<file path="src/rtl/global_buffer_param.sv">
// rtl/global_buffer_param.sv - global buffer bank geometry shared by bank-side blocks
//
// Purpose: byte-address and data widths of one global-buffer bank.
// Ports: none (package).
package global_buffer_param;

  localparam int BANK_ADDR_WIDTH = 17;
  localparam int BANK_DATA_WIDTH = 64;

endpackage

</file>
<file path="src/rtl/global_buffer_pkg.sv">
// rtl/global_buffer_pkg.sv - shared types and constants for global buffer bank blocks
//
// Purpose: read latency shared by the bank memory and its arbiter, and the
// read-tag type that travels alongside an in-flight bank read.
// Ports: none (package).
package global_buffer_pkg;

  // Must match the output pipeline depth of the bank memory instance.
  localparam int GLB_BANK_RD_LATENCY = 3;
  localparam int GLB_BANK_NUM_PORTS  = 3;
  localparam int GLB_BANK_PORT_W     = $clog2(GLB_BANK_NUM_PORTS);

  typedef struct packed {
    logic                       valid;
    logic [GLB_BANK_PORT_W-1:0] port;
  } glb_bank_tag_t;

endpackage

</file>
<file path="src/rtl/glb_rr_picker.sv">
// rtl/glb_rr_picker.sv - combinational round-robin first-one finder
//
// Purpose: returns the first set bit of req searching start, start+1, ...
// with wrap-around.
// Ports:
//   req    in   N      request vector
//   start  in   IDX_W  first index searched (must be < N)
//   grant  out  N      one-hot of the found index, 0 when nothing requests
//   idx    out  IDX_W  found index, 0 when nothing requests
//   found  out  1      any request present
module glb_rr_picker #(
  parameter int N     = 3,
  parameter int IDX_W = $clog2(N)
) (
  input  logic [N-1:0]     req,
  input  logic [IDX_W-1:0] start,
  output logic [N-1:0]     grant,
  output logic [IDX_W-1:0] idx,
  output logic             found
);

  logic [IDX_W:0]   sum;
  logic [IDX_W-1:0] cand;

  always_comb begin
    grant = '0;
    idx   = '0;
    found = 1'b0;
    sum   = '0;
    cand  = '0;
    for (int k = 0; k < N; k++) begin
      // start + k < 2N, so a single conditional subtract is enough to wrap.
      sum  = {1'b0, start} + (IDX_W+1)'(k);
      cand = (sum >= (IDX_W+1)'(N)) ? IDX_W'(sum - (IDX_W+1)'(N)) : sum[IDX_W-1:0];
      if (!found && req[cand]) begin
        found       = 1'b1;
        idx         = cand;
        grant[cand] = 1'b1;
      end
    end
  end

endmodule

</file>
<file path="src/rtl/glb_bank_arbiter.sv">
// rtl/glb_bank_arbiter.sv - single-port global buffer bank arbiter with read return routing
//
// Purpose: grants at most one requester per cycle onto the bank memory port
// (fixed priority or round-robin with burst hold) and routes each read's data
// back to its issuer RD_LATENCY cycles later.
// Ports:
//   clk, reset_n                       clock, async active-low reset
//   cfg_fixed_prio, cfg_max_burst      arbitration mode and round-robin burst length
//   req_rd_en/wr_en/addr/data/bit_sel  per-port request fields
//   req_ready                          one-hot combinational grant
//   rd_data, rd_data_valid             read return data and one-hot owner
//   mem_ren/wen/addr/data_in/bit_sel   bank memory request side
//   mem_data_out                       bank memory read data
module glb_bank_arbiter
  import global_buffer_param::*;
  import global_buffer_pkg::*;
#(
  parameter int NUM_PORTS  = GLB_BANK_NUM_PORTS,
  parameter int RD_LATENCY = GLB_BANK_RD_LATENCY,
  parameter int BURST_W    = 4
) (
  input  logic                                         clk,
  input  logic                                         reset_n,
  input  logic                                         cfg_fixed_prio,
  input  logic [BURST_W-1:0]                           cfg_max_burst,
  input  logic [NUM_PORTS-1:0]                         req_rd_en,
  input  logic [NUM_PORTS-1:0]                         req_wr_en,
  input  logic [NUM_PORTS-1:0][BANK_ADDR_WIDTH-1:0]    req_addr,
  input  logic [NUM_PORTS-1:0][BANK_DATA_WIDTH-1:0]    req_data,
  input  logic [NUM_PORTS-1:0][BANK_DATA_WIDTH-1:0]    req_bit_sel,
  output logic [NUM_PORTS-1:0]                         req_ready,
  output logic [BANK_DATA_WIDTH-1:0]                   rd_data,
  output logic [NUM_PORTS-1:0]                         rd_data_valid,
  output logic                                         mem_ren,
  output logic                                         mem_wen,
  output logic [BANK_ADDR_WIDTH-1:0]                   mem_addr,
  output logic [BANK_DATA_WIDTH-1:0]                   mem_data_in,
  output logic [BANK_DATA_WIDTH-1:0]                   mem_data_in_bit_sel,
  input  logic [BANK_DATA_WIDTH-1:0]                   mem_data_out
);

  localparam int IDX_W = GLB_BANK_PORT_W;

  logic [NUM_PORTS-1:0] req_any;
  logic [IDX_W-1:0]     owner_q, owner_d;
  logic [BURST_W-1:0]   burst_cnt_q, burst_cnt_d;
  logic [BURST_W:0]     max_burst;
  logic [BURST_W:0]     burst_next;
  logic                 hold;
  logic [IDX_W-1:0]     pick_start;
  logic [NUM_PORTS-1:0] pick_grant;
  logic [IDX_W-1:0]     pick_idx;
  logic                 pick_found;
  logic [IDX_W-1:0]     grant_idx;
  logic                 grant_vld;

  glb_bank_tag_t tag_q [RD_LATENCY];
  glb_bank_tag_t tag_d [RD_LATENCY];
  glb_bank_tag_t last_tag;

  assign req_any = req_rd_en | req_wr_en;

  // A zero burst setting behaves like one grant per turn.
  assign max_burst  = (cfg_max_burst == '0) ? (BURST_W+1)'(1) : {1'b0, cfg_max_burst};
  assign burst_next = {1'b0, burst_cnt_q} + 1'b1;
  assign hold       = !cfg_fixed_prio && req_any[owner_q] && (burst_next < max_burst);

  // Fixed mode searches from port 0; round-robin searches from owner+1 and
  // reaches the owner itself last.
  assign pick_start = cfg_fixed_prio ? '0 :
                      (owner_q == IDX_W'(NUM_PORTS-1)) ? '0 : owner_q + 1'b1;

  glb_rr_picker #(
    .N     (NUM_PORTS),
    .IDX_W (IDX_W)
  ) u_picker (
    .req   (req_any),
    .start (pick_start),
    .grant (pick_grant),
    .idx   (pick_idx),
    .found (pick_found)
  );

  assign grant_vld = pick_found;
  assign grant_idx = hold ? owner_q : pick_idx;
  assign req_ready = hold ? (NUM_PORTS'(1) << owner_q) : pick_grant;

  // A port raising both strobes gets a write; its read is dropped.
  always_comb begin
    mem_ren             = 1'b0;
    mem_wen             = 1'b0;
    mem_addr            = '0;
    mem_data_in         = '0;
    mem_data_in_bit_sel = '0;
    if (grant_vld) begin
      mem_wen             = req_wr_en[grant_idx];
      mem_ren             = req_rd_en[grant_idx] && !req_wr_en[grant_idx];
      mem_addr            = req_addr[grant_idx];
      mem_data_in         = req_data[grant_idx];
      mem_data_in_bit_sel = req_bit_sel[grant_idx];
    end
  end

  // Round-robin state; frozen while in fixed-priority mode.
  always_comb begin
    owner_d     = owner_q;
    burst_cnt_d = burst_cnt_q;
    if (!cfg_fixed_prio) begin
      if (!grant_vld) begin
        burst_cnt_d = '0;
      end else if (hold) begin
        burst_cnt_d = burst_next[BURST_W-1:0];
      end else begin
        owner_d     = pick_idx;
        burst_cnt_d = '0;
      end
    end
  end

  always_comb begin
    tag_d[0].valid = mem_ren;
    tag_d[0].port  = grant_idx;
    for (int i = 1; i < RD_LATENCY; i++) begin
      tag_d[i] = tag_q[i-1];
    end
  end

  always_ff @(posedge clk or negedge reset_n) begin
    if (!reset_n) begin
      owner_q     <= IDX_W'(NUM_PORTS-1);
      burst_cnt_q <= '0;
      for (int i = 0; i < RD_LATENCY; i++) begin
        tag_q[i] <= '0;
      end
    end else begin
      owner_q     <= owner_d;
      burst_cnt_q <= burst_cnt_d;
      tag_q       <= tag_d;
    end
  end

  assign last_tag = tag_q[RD_LATENCY-1];

  always_comb begin
    rd_data_valid = '0;
    if (last_tag.valid) begin
      rd_data_valid[last_tag.port] = 1'b1;
    end
  end

  assign rd_data = last_tag.valid ? mem_data_out : '0;

  rd_wr_both_a: assert property (@(posedge clk) disable iff (!reset_n)
    ((req_rd_en & req_wr_en & req_ready) == '0))
    else $warning("glb_bank_arbiter: port %0d raised read and write together, read dropped", grant_idx);

endmodule

</file>
<file path="config.mk">
export PLATFORM = ihp-sg13g2
export DESIGN_NAME = glb_bank_arbiter
export DESIGN_NICKNAME = d
export VERILOG_FILES = /design/src/rtl/global_buffer_param.sv /design/src/rtl/global_buffer_pkg.sv /design/src/rtl/glb_rr_picker.sv /design/src/rtl/glb_bank_arbiter.sv
export SDC_FILE = /design/constraint.sdc
export NUM_CORES = 1
export LEC_CHECK = 0
export BUFFER_PORTS_ARGS = -buffer_cell sg13g2_buf_2
export CAP_MARGIN = 25
export CORE_AREA = 24 24 227 230
export CTS_CLUSTER_DIAMETER = 80
export DETAILED_ROUTE_END_ITERATION = 6
export DIE_AREA = 0 0 251 254
export SLEW_MARGIN = 20
export SYNTH_ARGS = -nofsm -noshare
export SYNTH_HDL_FRONTEND = slang
export SYNTH_SLANG_ARGS = --single-unit
</file>
<file path="constraint.sdc">
create_clock -name clk -period 4.8 [get_ports clk]
set_input_delay 0 -clock clk [delete_from_list [all_inputs] [get_ports clk]]
set_output_delay 0 -clock clk [all_outputs]
set_load 0.01 [all_outputs]
</file>
[Word level (Yosys, flattened, before mapping)]
Cells that the tools add are included.
Storage, ports and cells
  flip-flop bits (word level): 15
  input bits: 512
  output and inout bits: 217
  word-level logic and storage cells: 102
Operators by class
  $add $sub $neg: 7
  order comparisons: 14
  eq/ne operators: 1
  shift-type cells: 1
  muxes and demuxes: 52
  bitwise operators: 4
  reductions and logical operators: 15
Operator list (number)
  two-way mux 64 bit: 5
  binary-select mux 64 bit (select 2 bit): 2
  binary-select mux 17 bit (select 2 bit): 1
  two-way mux 17 bit: 2
  < comparator 2 x 3 -> 1 bit (second input constant): 6
  two-way mux 2 bit: 9
  two-way mux 1 bit: 15
  two-way mux 3 bit: 5
  binary-select mux 1 bit (select 2 bit): 6
  two-way mux 4 bit: 3
  logical AND 1 bit: 9
  bitwise OR 3 bit: 3
  demux 1 bit (select 2 bit): 4
  >= comparator 2 x 1 -> 1 bit (second input constant): 4
  >= comparator 3 x 2 -> 1 bit (second input constant): 2
  subtractor 2 bit (second input constant): 3
  adder 4 x 1 -> 5 bit (second input constant): 1
  < comparator 5 x 4 -> 1 bit: 1
  logical NOT 1 bit: 4
  logical NOT 4 bit: 1
  adder 2 x 1 -> 3 bit (second input constant): 1
  adder 2 x 2 -> 3 bit (second input constant): 1
  left shift 1 x 2 -> 3 bit (first input constant): 1
  adder 2 x 1 -> 2 bit (second input constant): 1
  other kinds (4): 4

[Depth between registers and ports, before layout]
Gate-level depths: netlist (run 1).
  depth in word-level cells: 20
  mapped depth: 12
  depth with buffers taken out: 8

[Cells and area by module]
Synthesis (run 1) repeated with hierarchy kept, for this count alone.
Unflattened totals
  cells, all modules: 686
  area, all modules: 9209.7 µm²
By module, submodules not included
  glb_bank_arbiter: times used 1, cells each 671, area each 9060.9 µm²
  glb_rr_picker: times used 1, cells each 15, area each 148.8 µm²

[Worst setup path before layout (run 1)]
Ideal clock, no wire load.
  kind: register to register
  from: reg burst_cnt_q[1]
  to: reg tag_q (netlist bit tag_d[5])
  setup time: 0.178 ns
  arrival: 1.607 ns
  required time: 4.622 ns
  path slack: 3.015 ns
  stages on the path, launching flop included: 12
  path buffers: 4
  clock period less this slack: 1.785 ns
  path through: dfrbpq_1 -> buf_16 -> and2_2 -> o21ai_1 -> a221oi_1 -> o21ai_1 -> buf_4 -> a221oi_1 -> buf_8 -> buf_16 -> mux2_1 -> a221oi_1
Between the ends
  longest elaborated chain between the ends: 9
  elaborated cells between the ends (all ways): 11
  classes of those cells: 1 x add/sub; 1 x order compare; 6 x mux; 3 x reduce/logical
RTL lines
  from (decl): line glb_bank_arbiter.sv:46  | logic [BURST_W-1:0] burst_cnt_q, burst_cnt_d;
  from (signal assigned): line glb_bank_arbiter.sv:137  | burst_cnt_q <= burst_cnt_d;
  adder 4 x 1 -> 5 bit *: line glb_bank_arbiter.sv:65  | assign burst_next = {1'b0, burst_cnt_q} + 1'b1;
  < comparator 5 x 4 -> 1 bit *: line glb_bank_arbiter.sv:66  | assign hold = !cfg_fixed_prio && req_any[owner_q] && (burst_next < max_burst);
  logical AND 1 bit *: line glb_bank_arbiter.sv:66
  two-way mux 2 bit *
  binary-select mux 1 bit (select 2 bit): line glb_bank_arbiter.sv:97  | mem_ren = req_rd_en[grant_idx] && !req_wr_en[grant_idx];
  two-way mux 1 bit (implied by the code): line glb_bank_arbiter.sv:97
  logical NOT 1 bit: line glb_bank_arbiter.sv:97
  logical AND 1 bit *: line glb_bank_arbiter.sv:97
  two-way mux 1 bit *: line glb_bank_arbiter.sv:95  | if (grant_vld) begin
  via mem_ren: line glb_bank_arbiter.sv:34  | output logic mem_ren,
  to (signal assigned): line glb_bank_arbiter.sv:138  | tag_q <= tag_d;
  to (decl): line glb_bank_arbiter.sv:57  | glb_bank_tag_t tag_q [RD_LATENCY];
Mark *: on every way through the listed nets, which the timed path passes. The rest lies on a longest branch. The select of a mux whose other input is x is not followed.
A chain may end at the register's enable or synchronous reset.

[Worst setup path in the final report (run 1)]
  from: reg burst_cnt_q[0]
  to: out mem_data_in_bit_sel[59]
Between the ends
  longest elaborated chain between the ends: 7
RTL lines
  adder 4 x 1 -> 5 bit: line glb_bank_arbiter.sv:65
  < comparator 5 x 4 -> 1 bit: line glb_bank_arbiter.sv:66
  logical AND 1 bit: line glb_bank_arbiter.sv:66
  two-way mux 2 bit
  binary-select mux 64 bit (select 2 bit): line glb_bank_arbiter.sv:100  | mem_data_in_bit_sel = req_bit_sel[grant_idx];
  two-way mux 64 bit (implied by the code): line glb_bank_arbiter.sv:100
  two-way mux 64 bit: line glb_bank_arbiter.sv:95
  to (decl): line glb_bank_arbiter.sv:38  | output logic [BANK_DATA_WIDTH-1:0] mem_data_in_bit_sel,
Every way passes these cells. The select of a mux whose other input is x is not followed.

==> results of run 1 <==
## worst max path at each step
stage,endpoint,depth (start not counted),start,slack [ps]
after floorplan,tag_d[5],11,burst_cnt_q[1],3020
after global placement,mem_data_in_bit_sel[59],12,burst_cnt_q[0],2130
after detailed placement,mem_data_in_bit_sel[38],12,burst_cnt_q[0],1920
after CTS,mem_data_in_bit_sel[35],12,burst_cnt_q[0],1750
after global routing,mem_data_in_bit_sel[38],12,burst_cnt_q[0],1470
final,mem_data_in_bit_sel[59],12,burst_cnt_q[0],1850
## registers in the layout (all words and copies together) (netlist names)
signal	cells
tag_d	6
burst_cnt_q	4
last_tag	3
owner_q	2
## routing by layer
metal | global-route usage (%) | vias up | share of wire (%)
Metal5 | 0.0874 | - | 0.26
Metal4 | 0.127 | 6 | 3.4
Metal1 | - | 4570 | -
Metal3 | 18.5 | 206 | 49
Metal2 | 24.0 | 4013 | 47
## layout make-up
cell class,instances,share of cell area (%)
clock inverters,1,0.0319
inverters,298,9.51
repair buffers,838,43.4
flip-flops and latches,15,4.31
multi-input cells,574,42.0
clock buffers,5,0.691
## metrics by stage
step           power [mW]  worst slack, ps  area (sq um)  hold slack (ps)  utilization (%)
3_3_place_gp         3.07             2130         16900              184             41.7
4_1_cts              3.21             1750         17100             37.5             42.0
3_5_place_dp         3.09             1920         16900              184             41.7
6_report             3.20             1850         17100             45.6             42.0
5_1_grt              3.43             1470         17100             49.9             42.0
2_1_floorplan        2.33             3020         10900             75.5                -
## cell usage in the layout (no fill, tap or decap), drive strengths merged
master,count
buf,843
inv,299
o21ai,155
mux2,150
a21oi,150
and2,68
dfrbpq,15
nor2,7
nand3,6
nand2b,5
nor2b,5
nand2,5
a221oi,4
a21o,4
a22oi,3
nor3,3
or2,3
or3,2
and3,1
or4,1
and4,1
nand4,1
## power by group through the flow
stage          Sequential, mW  Clock (mW)  Combinational, mW
4_1_cts                 0.258       0.116               2.84
3_5_place_dp            0.259           0               2.83
3_3_place_gp            0.257           0               2.82
5_1_grt                 0.262       0.123               3.05
2_1_floorplan           0.252           0               2.07
6_report                0.258       0.115               2.83
## cell families after synthesis
kind of cell           count (synthesis)
buffers and inverters                381
multiplexers                         150
flip-flops                            15
AO/OA/AOI/OAI                        316
AND/OR/NAND/NOR                      108
==> flow_metrics.py, run 1 <==
metrics = {
    "yosys": {
        "ys_top_cells_by_count": "298 x inv_1, 155 x o21ai_1, 149 x mux2_1, 100 x a21oi_2, 67 x and2_1",
        "synthesis.nets": 1482,
        "synth_most_common_cell": "inv_1",
        "synth.top_cell.area_share_pct": 24.9,
        "synth.largest_area_cell": "mux2_1",
        "synth_xor_area_share_pct": 0,
        "yosys_warnings": 1,
        "synth_flop_cell": "dfrbpq_1",
        "synth-simple-area-share_pct": 9.17,
        "yosysSeqAreaShare_pct": 6.77,
        "synth.avg_cell_area_sq_um": 11.2,
        "synth-seq-cells": 15,
        "synth_area_leaders": "mux2_1 25%, inv_1 15%, a21oi_2 13%, o21ai_1 13%, dfrbpq_1 6.8%",
        "synthMuxAreaShare_pct": 25.1,
        "synth_comb_area_leader": "compound AO/OA/AOI/OAI gates",
        "yosysUniqueCellTypes": 32,
        "synth_compound_area_share_pct": 31.8,
        "syn-instance-count": 970,
        "synth_area_sq_um": 10900,
    },
    "floorplanning": {
        "die_h_microns": 254,
        "n_tap_cell": 0,
        "rows": 53,
        "core-area_sq_um": 40600,
        "die_x_microns": 251,
        "start_util_pct": 26.8,
        "dieArea_sq_um": 63800,
        "pin_count": 729,
    },
    "critical_path": {
        "r2r_cells": 8,
        "cpPeakStageDelay_ps": 500,
        "cp-end-kind": "output pin",
        "r2r_end": "tag_d[5]",
        "cp_top_family": "compound AO/OA/AOI/OAI gates",
        "worst-setup-path-type": "reg2out",
        "crit_path_cell_trace": "and2_2 > o21ai_1 > a221oi_1 > o21ai_1 > a221oi_1 > buf_4 > buf_1 > buf_1 > buf_1 > mux2_1 > a21oi_2 > buf_2",
        "cp.arrival_ps": 2950,
        "crit_path_start_kind": "flop",
        "cpMaxStageDelayCell": "a221oi_1",
        "regToRegSetupSlack_ps": 2550,
        "required_ps": 4800,
        "cpMostUsedCell": "buf_1",
        "path_buf_inv": 5,
        "worstPathMaxFanout": 8,
        "reg2reg_from": "burst_cnt_q[0]",
    },
    "power_and_ir_drop": {
        "combPwrFrac_pct": 88.3,
        "clkPwrFrac_pct": 3.6,
        "p_int_mw": 1.71,
        "sw_frac_of_total_pct": 46.6,
        "switchingPower_mw": 1.49,
        "ir_drop_mv": 2.83,
        "seq_power_share_pct": 8.1,
        "p_per_area_nw_per_um2": 188,
        "p_leak_nw": 1590,
    },
    "routing": {
        "drtAntennaViolNets": 0,
        "finalWirelength_microns": 54800,
        "route.metal4.wl_microns": 1890,
        "drt-vias-per-instance": 5.08,
        "metal3_wirelength_microns": 27000,
        "first_pass_iters": 4,
        "wl_metal2_microns": 25800,
        "drc": 0,
        "first_iter_violations": 530,
        "post_drt_wl_per_cell_microns": 31.7,
        "num_vias": 8795,
    },
    "finish": {
        "drive_gt1_share_pct": 48.6,
        "nFillCells": 2650,
        "diodes": 0,
        "finalNonFillerCells": 1731,
        "multiInputGateArea_sq_um": 7170,
        "ff_latch_area_sq_um": 735,
        "syn_to_final_growth_pct": 57.2,
        "fin_nets": 2244,
    },
    "sta": {
        "setup_violations": 0,
        "drv_slew": 0,
        "max_slew.worst_pin.slew_ps": 519,
        "skew_ps": 1.17,
        "fmax_mhz": 339,
        "period_minus_slack_ps": 2950,
        "maxSlewHeadroom_pct": 79.3,
        "rsz0062_at_grt": "no",
        "finalSetupTns_ps": 0,
        "finalCritPeriodShare_pct": 61.4,
        "drv_fanout": 0,
        "hold_viol_final": 0,
    },
    "grt": {
        "track_usage_pct": 10.6,
        "grt_pass1_vias": 8992,
        "grt_overflow": 0,
        "grt_antenna_before_repair": 0,
        "grt_pass1_wl_microns": 73800,
        "grt_max_degree": 9,
    },
    "clock_tree": {
        "cts_tree": "done",
        "clk_pin_slew_ps": 20,
        "cts_root_buffer": "buf_8",
        "postCtsSetupRepairBufs": 0,
        "clk_path_buf_depth": 2,
        "cts_buffers": 5,
        "clk_latency_ps": 140,
        "cts_htree_levels": 2,
        "cts.sinks": 15,
        "cts_resized": 0,
        "hold_buffers": 0,
    },
    "hold_path": {
        "min_from": "req_wr_en[2]",
        "min_path_type": "in2reg",
        "hold_path_depth": 2,
        "min_to": "tag_d[5]",
    },
    "status": {
        "status": "finished clean",
    },
    "place": {
        "hpwl_microns": 50400,
        "port_buffers": 728,
        "place_inst": 1725,
        "routabilityCongestion": 0.669,
    },
    "run": {
        "max_cap_violations": 0,
    },
}
(Power assumes the default switching activity.)
==> inputs of run 2 (changes only) <==
--- a/config.mk
+++ b/config.mk
@@ -5,12 +5,13 @@
 export SDC_FILE = /design/constraint.sdc
 export NUM_CORES = 1
 export LEC_CHECK = 0
+export ABC_AREA = 1
 export BUFFER_PORTS_ARGS = -buffer_cell sg13g2_buf_2
 export CAP_MARGIN = 25
-export CORE_AREA = 24 24 227 230
+export CORE_AREA = 24 24 228 231
 export CTS_CLUSTER_DIAMETER = 80
 export DETAILED_ROUTE_END_ITERATION = 6
-export DIE_AREA = 0 0 251 254
+export DIE_AREA = 0 0 252 255
 export SLEW_MARGIN = 20
 export SYNTH_ARGS = -nofsm -noshare
 export SYNTH_HDL_FRONTEND = slang
==> constraint.sdc (replaced) <==
create_clock -name clk -period 2.4 [get_ports clk]
set_input_delay 0 -clock clk [delete_from_list [all_inputs] [get_ports clk]]
set_output_delay 0 -clock clk [all_outputs]
set_load 0.01 [all_outputs]
==> run 2 against run 1 <==
  * Register-to-register slack got worse by 1900 ps
  * Final cell count rose by 18%
  * Via count rose by 21%
==> flow_metrics.py, run 2 <==
metrics = {
    "sta": {
        "max_slew.worst_pin.slew_ps": 243,
        "skew_ps": 1.91,
        "setup_violations": 0,
        "finalSetupTns_ps": 0,
        "period_minus_slack_ps": 2120,
        "finalCritPeriodShare_pct": 88.3,
        "rsz0062_at_grt": "no",
        "maxSlewHeadroom_pct": 90.3,
        "drv_slew": 0,
        "drv_fanout": 0,
        "hold_viol_final": 0,
        "fmax_mhz": 472,
    },
    "critical_path": {
        "cp-end-kind": "output pin",
        "worst-setup-path-type": "reg2out",
        "worstPathMaxFanout": 8,
        "cp.arrival_ps": 2120,
        "required_ps": 2400,
        "crit_path_start_kind": "flop",
    },
    "finish": {
        "ff_latch_area_sq_um": 735,
        "syn_to_final_growth_pct": 60.1,
        "multiInputGateArea_sq_um": 7570,
        "largest_register_ff_count": 6,
        "layout_commonest_cell": "buf_2",
        "fin_nets": 2549,
        "nFillCells": 2869,
        "fin_area_sq_um": 17600,
        "drive_gt1_share_pct": 37.3,
        "diodes": 0,
        "layout.cells.most_common_list": "737 x buf_2, 305 x nand3_1, 240 x nand2_1",
    },
    "yosys": {
        "synth-seq-cells": 15,
        "yosysSeqAreaShare_pct": 6.68,
        "synth.largest_area_cell": "nand3_1",
        "synth_area_leaders": "nand3_1 25%, nand2_1 16%, a21oi_1 12%, nand2b_1 12%, inv_1 11%",
        "synth_area_sq_um": 11000,
        "synth_most_common_cell": "nand3_1",
        "synthesis.nets": 1752,
        "synth_flop_cell": "dfrbpq_1",
        "yosys_warnings": 1,
        "ys_top_cells_by_count": "305 x nand3_1, 241 x nand2_1, 227 x inv_1, 149 x a21oi_1, 148 x nand2b_1",
        "synth.avg_cell_area_sq_um": 8.88,
        "yosysUniqueCellTypes": 24,
        "syn-instance-count": 1240,
        "synth.top_cell.area_share_pct": 25.1,
    },
    "grt": {
        "grt_overflow": 0,
        "grt_antenna_before_repair": 0,
        "track_usage_pct": 11.7,
        "grt_max_degree": 9,
        "grt_pass1_wl_microns": 84100,
        "grt_pass1_vias": 10600,
    },
    "routing": {
        "finalWirelength_microns": 60400,
        "drt-vias-per-instance": 5.23,
        "num_vias": 10600,
        "first_iter_violations": 615,
        "drtAntennaViolNets": 0,
        "post_drt_wl_per_cell_microns": 29.6,
        "drc": 0,
        "first_pass_iters": 5,
    },
    "place": {
        "hpwl_microns": 54700,
        "routabilityCongestion": 0.646,
        "port_buffers": 728,
        "placed_area_sq_um": 17500,
    },
    "power_and_ir_drop": {
        "ir_drop_mv": 11.8,
        "p_int_mw": 3.75,
        "combPwrFrac_pct": 91.0,
        "sw_frac_of_total_pct": 55.2,
        "p_per_area_nw_per_um2": 475,
        "p_leak_nw": 1580,
        "total_power_mw": 8.37,
        "switchingPower_mw": 4.62,
        "clkPwrFrac_pct": 2.7,
        "seq_power_share_pct": 6.3,
    },
    "floorplanning": {
        "core-area_sq_um": 41600,
        "die_x_microns": 252,
        "die_h_microns": 255,
        "rows": 54,
        "n_tap_cell": 0,
        "start_util_pct": 26.4,
        "pin_count": 729,
        "dieArea_sq_um": 64300,
    },
    "clock_tree": {
        "cts_tree": "done",
        "cts_buffers": 5,
        "clk_path_buf_depth": 2,
        "cts_root_buffer": "buf_8",
        "cts_htree_levels": 2,
        "clk_latency_ps": 140,
        "clk_pin_slew_ps": 20,
        "cts.sinks": 15,
    },
    "hold_path": {
        "min_path_type": "in2async",
    },
    "status": {
        "status": "finished clean",
    },
    "run": {
        "max_cap_violations": 0,
    },
}
[run 2: layout make-up]
class,count,area share [%]
clock inverters,1,0.0309
repair buffers,902,44.9
inverters,231,7.22
flip-flops and latches,15,4.17
clock buffers,5,0.669
multi-input cells,882,43.0
[run 2: layer usage]
metal | up-vias | global-route usage (%) | routed length (microns)
Metal5 | - | 0 | 0
Metal4 | 0 | 0.168 | 2330
Metal2 | 4876 | 28.9 | 31500
Metal1 | 5465 | - | -
Metal3 | 306 | 18.9 | 26500
[run 2: timing repair]
action / 4_1_cts / 5_1_grt
setup buffers: 0 / 1
endpoints found under the hold margin: 0 / 0
endpoints found under the setup margin: 0 / 46
hold buffers: 0 / 0
gates resized for setup: 0 / 2
[run 2: kinds of logic (layout without fill, tap and decap cells)]
logic type | count (synthesis) | after routing | synth area share (%)
simple gates | 722 | 722 | 55.5
buf+inv | 343 | 1139 | 24.5
compound gates | 159 | 159 | 13.2
flops | 15 | 15 | 6.68
xor+xnor | 1 | 1 | 0.132
[run 2: path summary, 6_finish.rpt]
kind	slack (ps)	cells past startpoint	endpoint	from
max	280	16	mem_data_in_bit_sel[26]	owner_q[0]
min	100	1	last_tag[2]	reset_n
max reg2reg	640	16	tag_d[5]	owner_q[0]
min reg2reg	190	0	tag_d[1]	tag_d[4]
max in group asynchronous	1980	2	burst_cnt_q[0]	reset_n
min in group clk	100	3	burst_cnt_q[0]	cfg_fixed_prio
[run 2: power by group through the flow]
stage                     registers (mW)  logic (mW)  clock network, mW
after floorplan                    0.506        4.67                  0
after global placement             0.525        7.57                  0
after detailed placement           0.528        7.61                  0
after CTS                          0.525        7.64              0.230
after global routing               0.537        8.45              0.242
final                              0.525        7.62              0.225
[run 2: per-stage QoR]
step | std cells | hold WS, ps | utilization (%) | setup slack (ps)
6_report | 2036 | 99.4 | 42.3 | 281
5_1_grt | 2036 | 102 | 42.3 | 16.0
4_1_cts | 2035 | 93.4 | 42.3 | 175
3_5_place_dp | 2029 | 184 | 42.0 | 339
3_3_place_gp | 2029 | 184 | 42.0 | 385
2_1_floorplan | 1240 | 67.4 | - | 989
[run 2: worst max-delay path: stages, from the launching register on]
cell	delay (ps)
dfrbpq_1	220
inv_1	80
nor2_1	60
nor2_2	70
nand3_1	110
nor2_1	90
nand2_2	130
inv_2	70
nand2_2	100
buf_1	160
buf_1	170
buf_1	150
buf_1	160
nand3_1	80
nand3_1	130
a21oi_1	100
buf_2	100
==> inputs of run 3 (changes only) <==
--- a/config.mk
+++ b/config.mk
@@ -5,13 +5,12 @@
 export SDC_FILE = /design/constraint.sdc
 export NUM_CORES = 1
 export LEC_CHECK = 0
-export ABC_AREA = 1
 export BUFFER_PORTS_ARGS = -buffer_cell sg13g2_buf_2
 export CAP_MARGIN = 25
-export CORE_AREA = 24 24 228 231
+export CORE_AREA = 24 24 227 230
 export CTS_CLUSTER_DIAMETER = 80
 export DETAILED_ROUTE_END_ITERATION = 6
-export DIE_AREA = 0 0 252 255
+export DIE_AREA = 0 0 251 254
 export SLEW_MARGIN = 20
 export SYNTH_ARGS = -nofsm -noshare
 export SYNTH_HDL_FRONTEND = slang
==> run 3 against run 2 <==
  * Combinational power fell by 24%
  * Global-route usage fell by 1.0 points
  * Sequential share of layout area rose by 0.075 points
  * Critical path depth fell by 5
  * Sequential cell count did not move
  * Fmax fell by 4.5%
  * Register-to-register slack got worse by 110 ps
  * Final area fell by 1.8%
  * Sequential power fell by 2%
  * Critical endpoint is now mem_data_in_bit_sel[46]
  * Largest power group unchanged
==> flow_metrics.py, run 3 (same netlist as run 1, synthesis figures left out) <==
metrics = {
    "place": {
        "port_buffers": 728,
        "dp_slack_ps": 329,
        "placed_area_sq_um": 17200,
        "routabilityCongestion": 0.667,
        "place_inst": 1753,
        "hpwl_microns": 51300,
    },
    "sta": {
        "drv_fanout": 0,
        "finalSetupTns_ps": 0,
        "maxSlewHeadroom_pct": 83.1,
        "fin_ws_ps": 181,
        "skew_ps": 2.35,
        "rsz0062_at_grt": "no",
        "drv_slew": 0,
        "max_slew.worst_pin.slew_ps": 423,
        "finalCritPeriodShare_pct": 92.5,
        "period_minus_slack_ps": 2220,
        "fmax_mhz": 451,
        "setup_violations": 0,
        "hold_viol_final": 0,
        "holdWs_ps": 43.4,
    },
    "floorplanning": {
        "die_x_microns": 251,
        "n_tap_cell": 0,
        "dieArea_sq_um": 63800,
        "start_util_pct": 26.8,
        "die_h_microns": 254,
        "pin_count": 729,
        "core-area_sq_um": 40600,
        "rows": 53,
    },
    "grt": {
        "grtUsagemetal4_pct": 0.254,
        "grt_overflow": 0,
        "grt_max_degree": 9,
        "metal2_usage_pct": 24.4,
        "grt_pass1_wl_microns": 74900,
        "busiest_layer": "Metal2",
        "metal3_usage_pct": 18.6,
        "track_usage_pct": 10.7,
        "grt_antenna_before_repair": 0,
        "grt_pass1_vias": 9181,
    },
    "critical_path": {
        "cp.arrival_ps": 2220,
        "crit_path_start_kind": "flop",
        "required_ps": 2400,
        "worstPathMaxFanout": 8,
        "cp-end-kind": "output pin",
        "worst-setup-path-type": "reg2out",
    },
    "clock_tree": {
        "hold_buffers": 0,
        "cts_buffers": 5,
        "cts.sinks": 15,
        "clk_path_buf_depth": 2,
        "clk_pin_slew_ps": 30,
        "cts_htree_levels": 2,
        "cts_resized": 0,
        "cts_root_buffer": "buf_8",
        "cts_tree": "done",
        "postCtsSetupRepairBufs": 0,
        "clk_latency_ps": 140,
    },
    "power_and_ir_drop": {
        "ir_drop_mv": 6.53,
        "p_per_area_nw_per_um2": 379,
        "p_leak_nw": 1560,
    },
    "finish": {
        "largest_register_ff_count": 6,
        "drive_gt1_share_pct": 48.7,
        "syn_to_final_growth_pct": 59.4,
        "fin_area_sq_um": 17300,
        "fin_nets": 2272,
        "finalNonFillerCells": 1759,
        "diodes": 0,
        "nFillCells": 2688,
        "layout_commonest_cell": "buf_2",
        "layout.cells.most_common_list": "741 x buf_2, 299 x inv_1, 155 x o21ai_1",
    },
    "routing": {
        "first_pass_iters": 4,
        "drtAntennaViolNets": 0,
        "first_iter_violations": 452,
        "post_drt_wl_per_cell_microns": 31.8,
        "drc": 0,
        "finalWirelength_microns": 55900,
        "num_vias": 8903,
        "drt-vias-per-instance": 5.06,
    },
    "hold_path": {
        "min_path_type": "in2reg",
    },
    "run": {
        "max_cap_violations": 0,
    },
    "status": {
        "status": "finished clean",
    },
}
[run 3: cell count changes in the layout (fill, tap and decap cells not counted), sizes merged, moves of 10 or more]
cell    change
nor2       -10
nand3     -299
buf        -36
and2       +68
inv        +67
nand2     -240
o21ai     +147
nand2b    -143
mux2      +150
[run 3: power by group]
part           switching (mW)  internal (mW)  total [mW]
registers              0.0388          0.477       0.516
logic                    2.94           2.87        5.81
clock network          0.0765          0.154       0.232
total                    3.06           3.51        6.56
[run 3: final cells by class]
cell class                 instances  area (sq um)  share of cell area [%]
inverter                         298          1620                    9.37
timing repair buffer             866          7650                    44.2
multi-input combinational        574          7170                    41.4
clock buffer                       5           118                   0.682
clock inverter                     1          5.44                  0.0315
sequential                        15           735                    4.25
[run 3: routing by layer]
metal	routed length, microns	vias to the layer above
Metal3	27300	187
Metal2	26900	4088
Metal5	30	-
Metal1	-	4626
Metal4	1700	2
[run 3: path summary, 6_finish.rpt]
| kind | startpoint | end | slack [ps] | depth (start not counted) |
|---|---|---|---|---|
| min in group asynchronous | reset_n | tag_d[1] | 110 | 1 |
| setup reg to reg | burst_cnt_q[0] | tag_d[5] | 530 | 9 |
| hold reg to reg | tag_d[4] | tag_d[1] | 190 | 0 |
| max in group asynchronous | reset_n | burst_cnt_q[1] | 1970 | 2 |
| setup / recovery | burst_cnt_q[0] | mem_data_in_bit_sel[46] | 180 | 11 |
| hold / removal | req_wr_en[2] | tag_d[5] | 40 | 2 |
[run 3: critical path, cell delays in order (launching register included)]
cell      delay (ps)
dfrbpq_1         250
and2_2           150
o21ai_1           50
a221oi_1         280
o21ai_1          150
a221oi_1         210
buf_2            180
buf_2            150
buf_1            240
mux2_1           220
a21oi_2           90
buf_2            110
[run 3: through the flow]
stage	util (%)	total power [mW]
2_1_floorplan	-	4.65
3_3_place_gp	42.3	6.27
3_5_place_dp	42.3	6.32
4_1_cts	42.6	6.57
5_1_grt	42.6	7.01
6_report	42.6	6.56
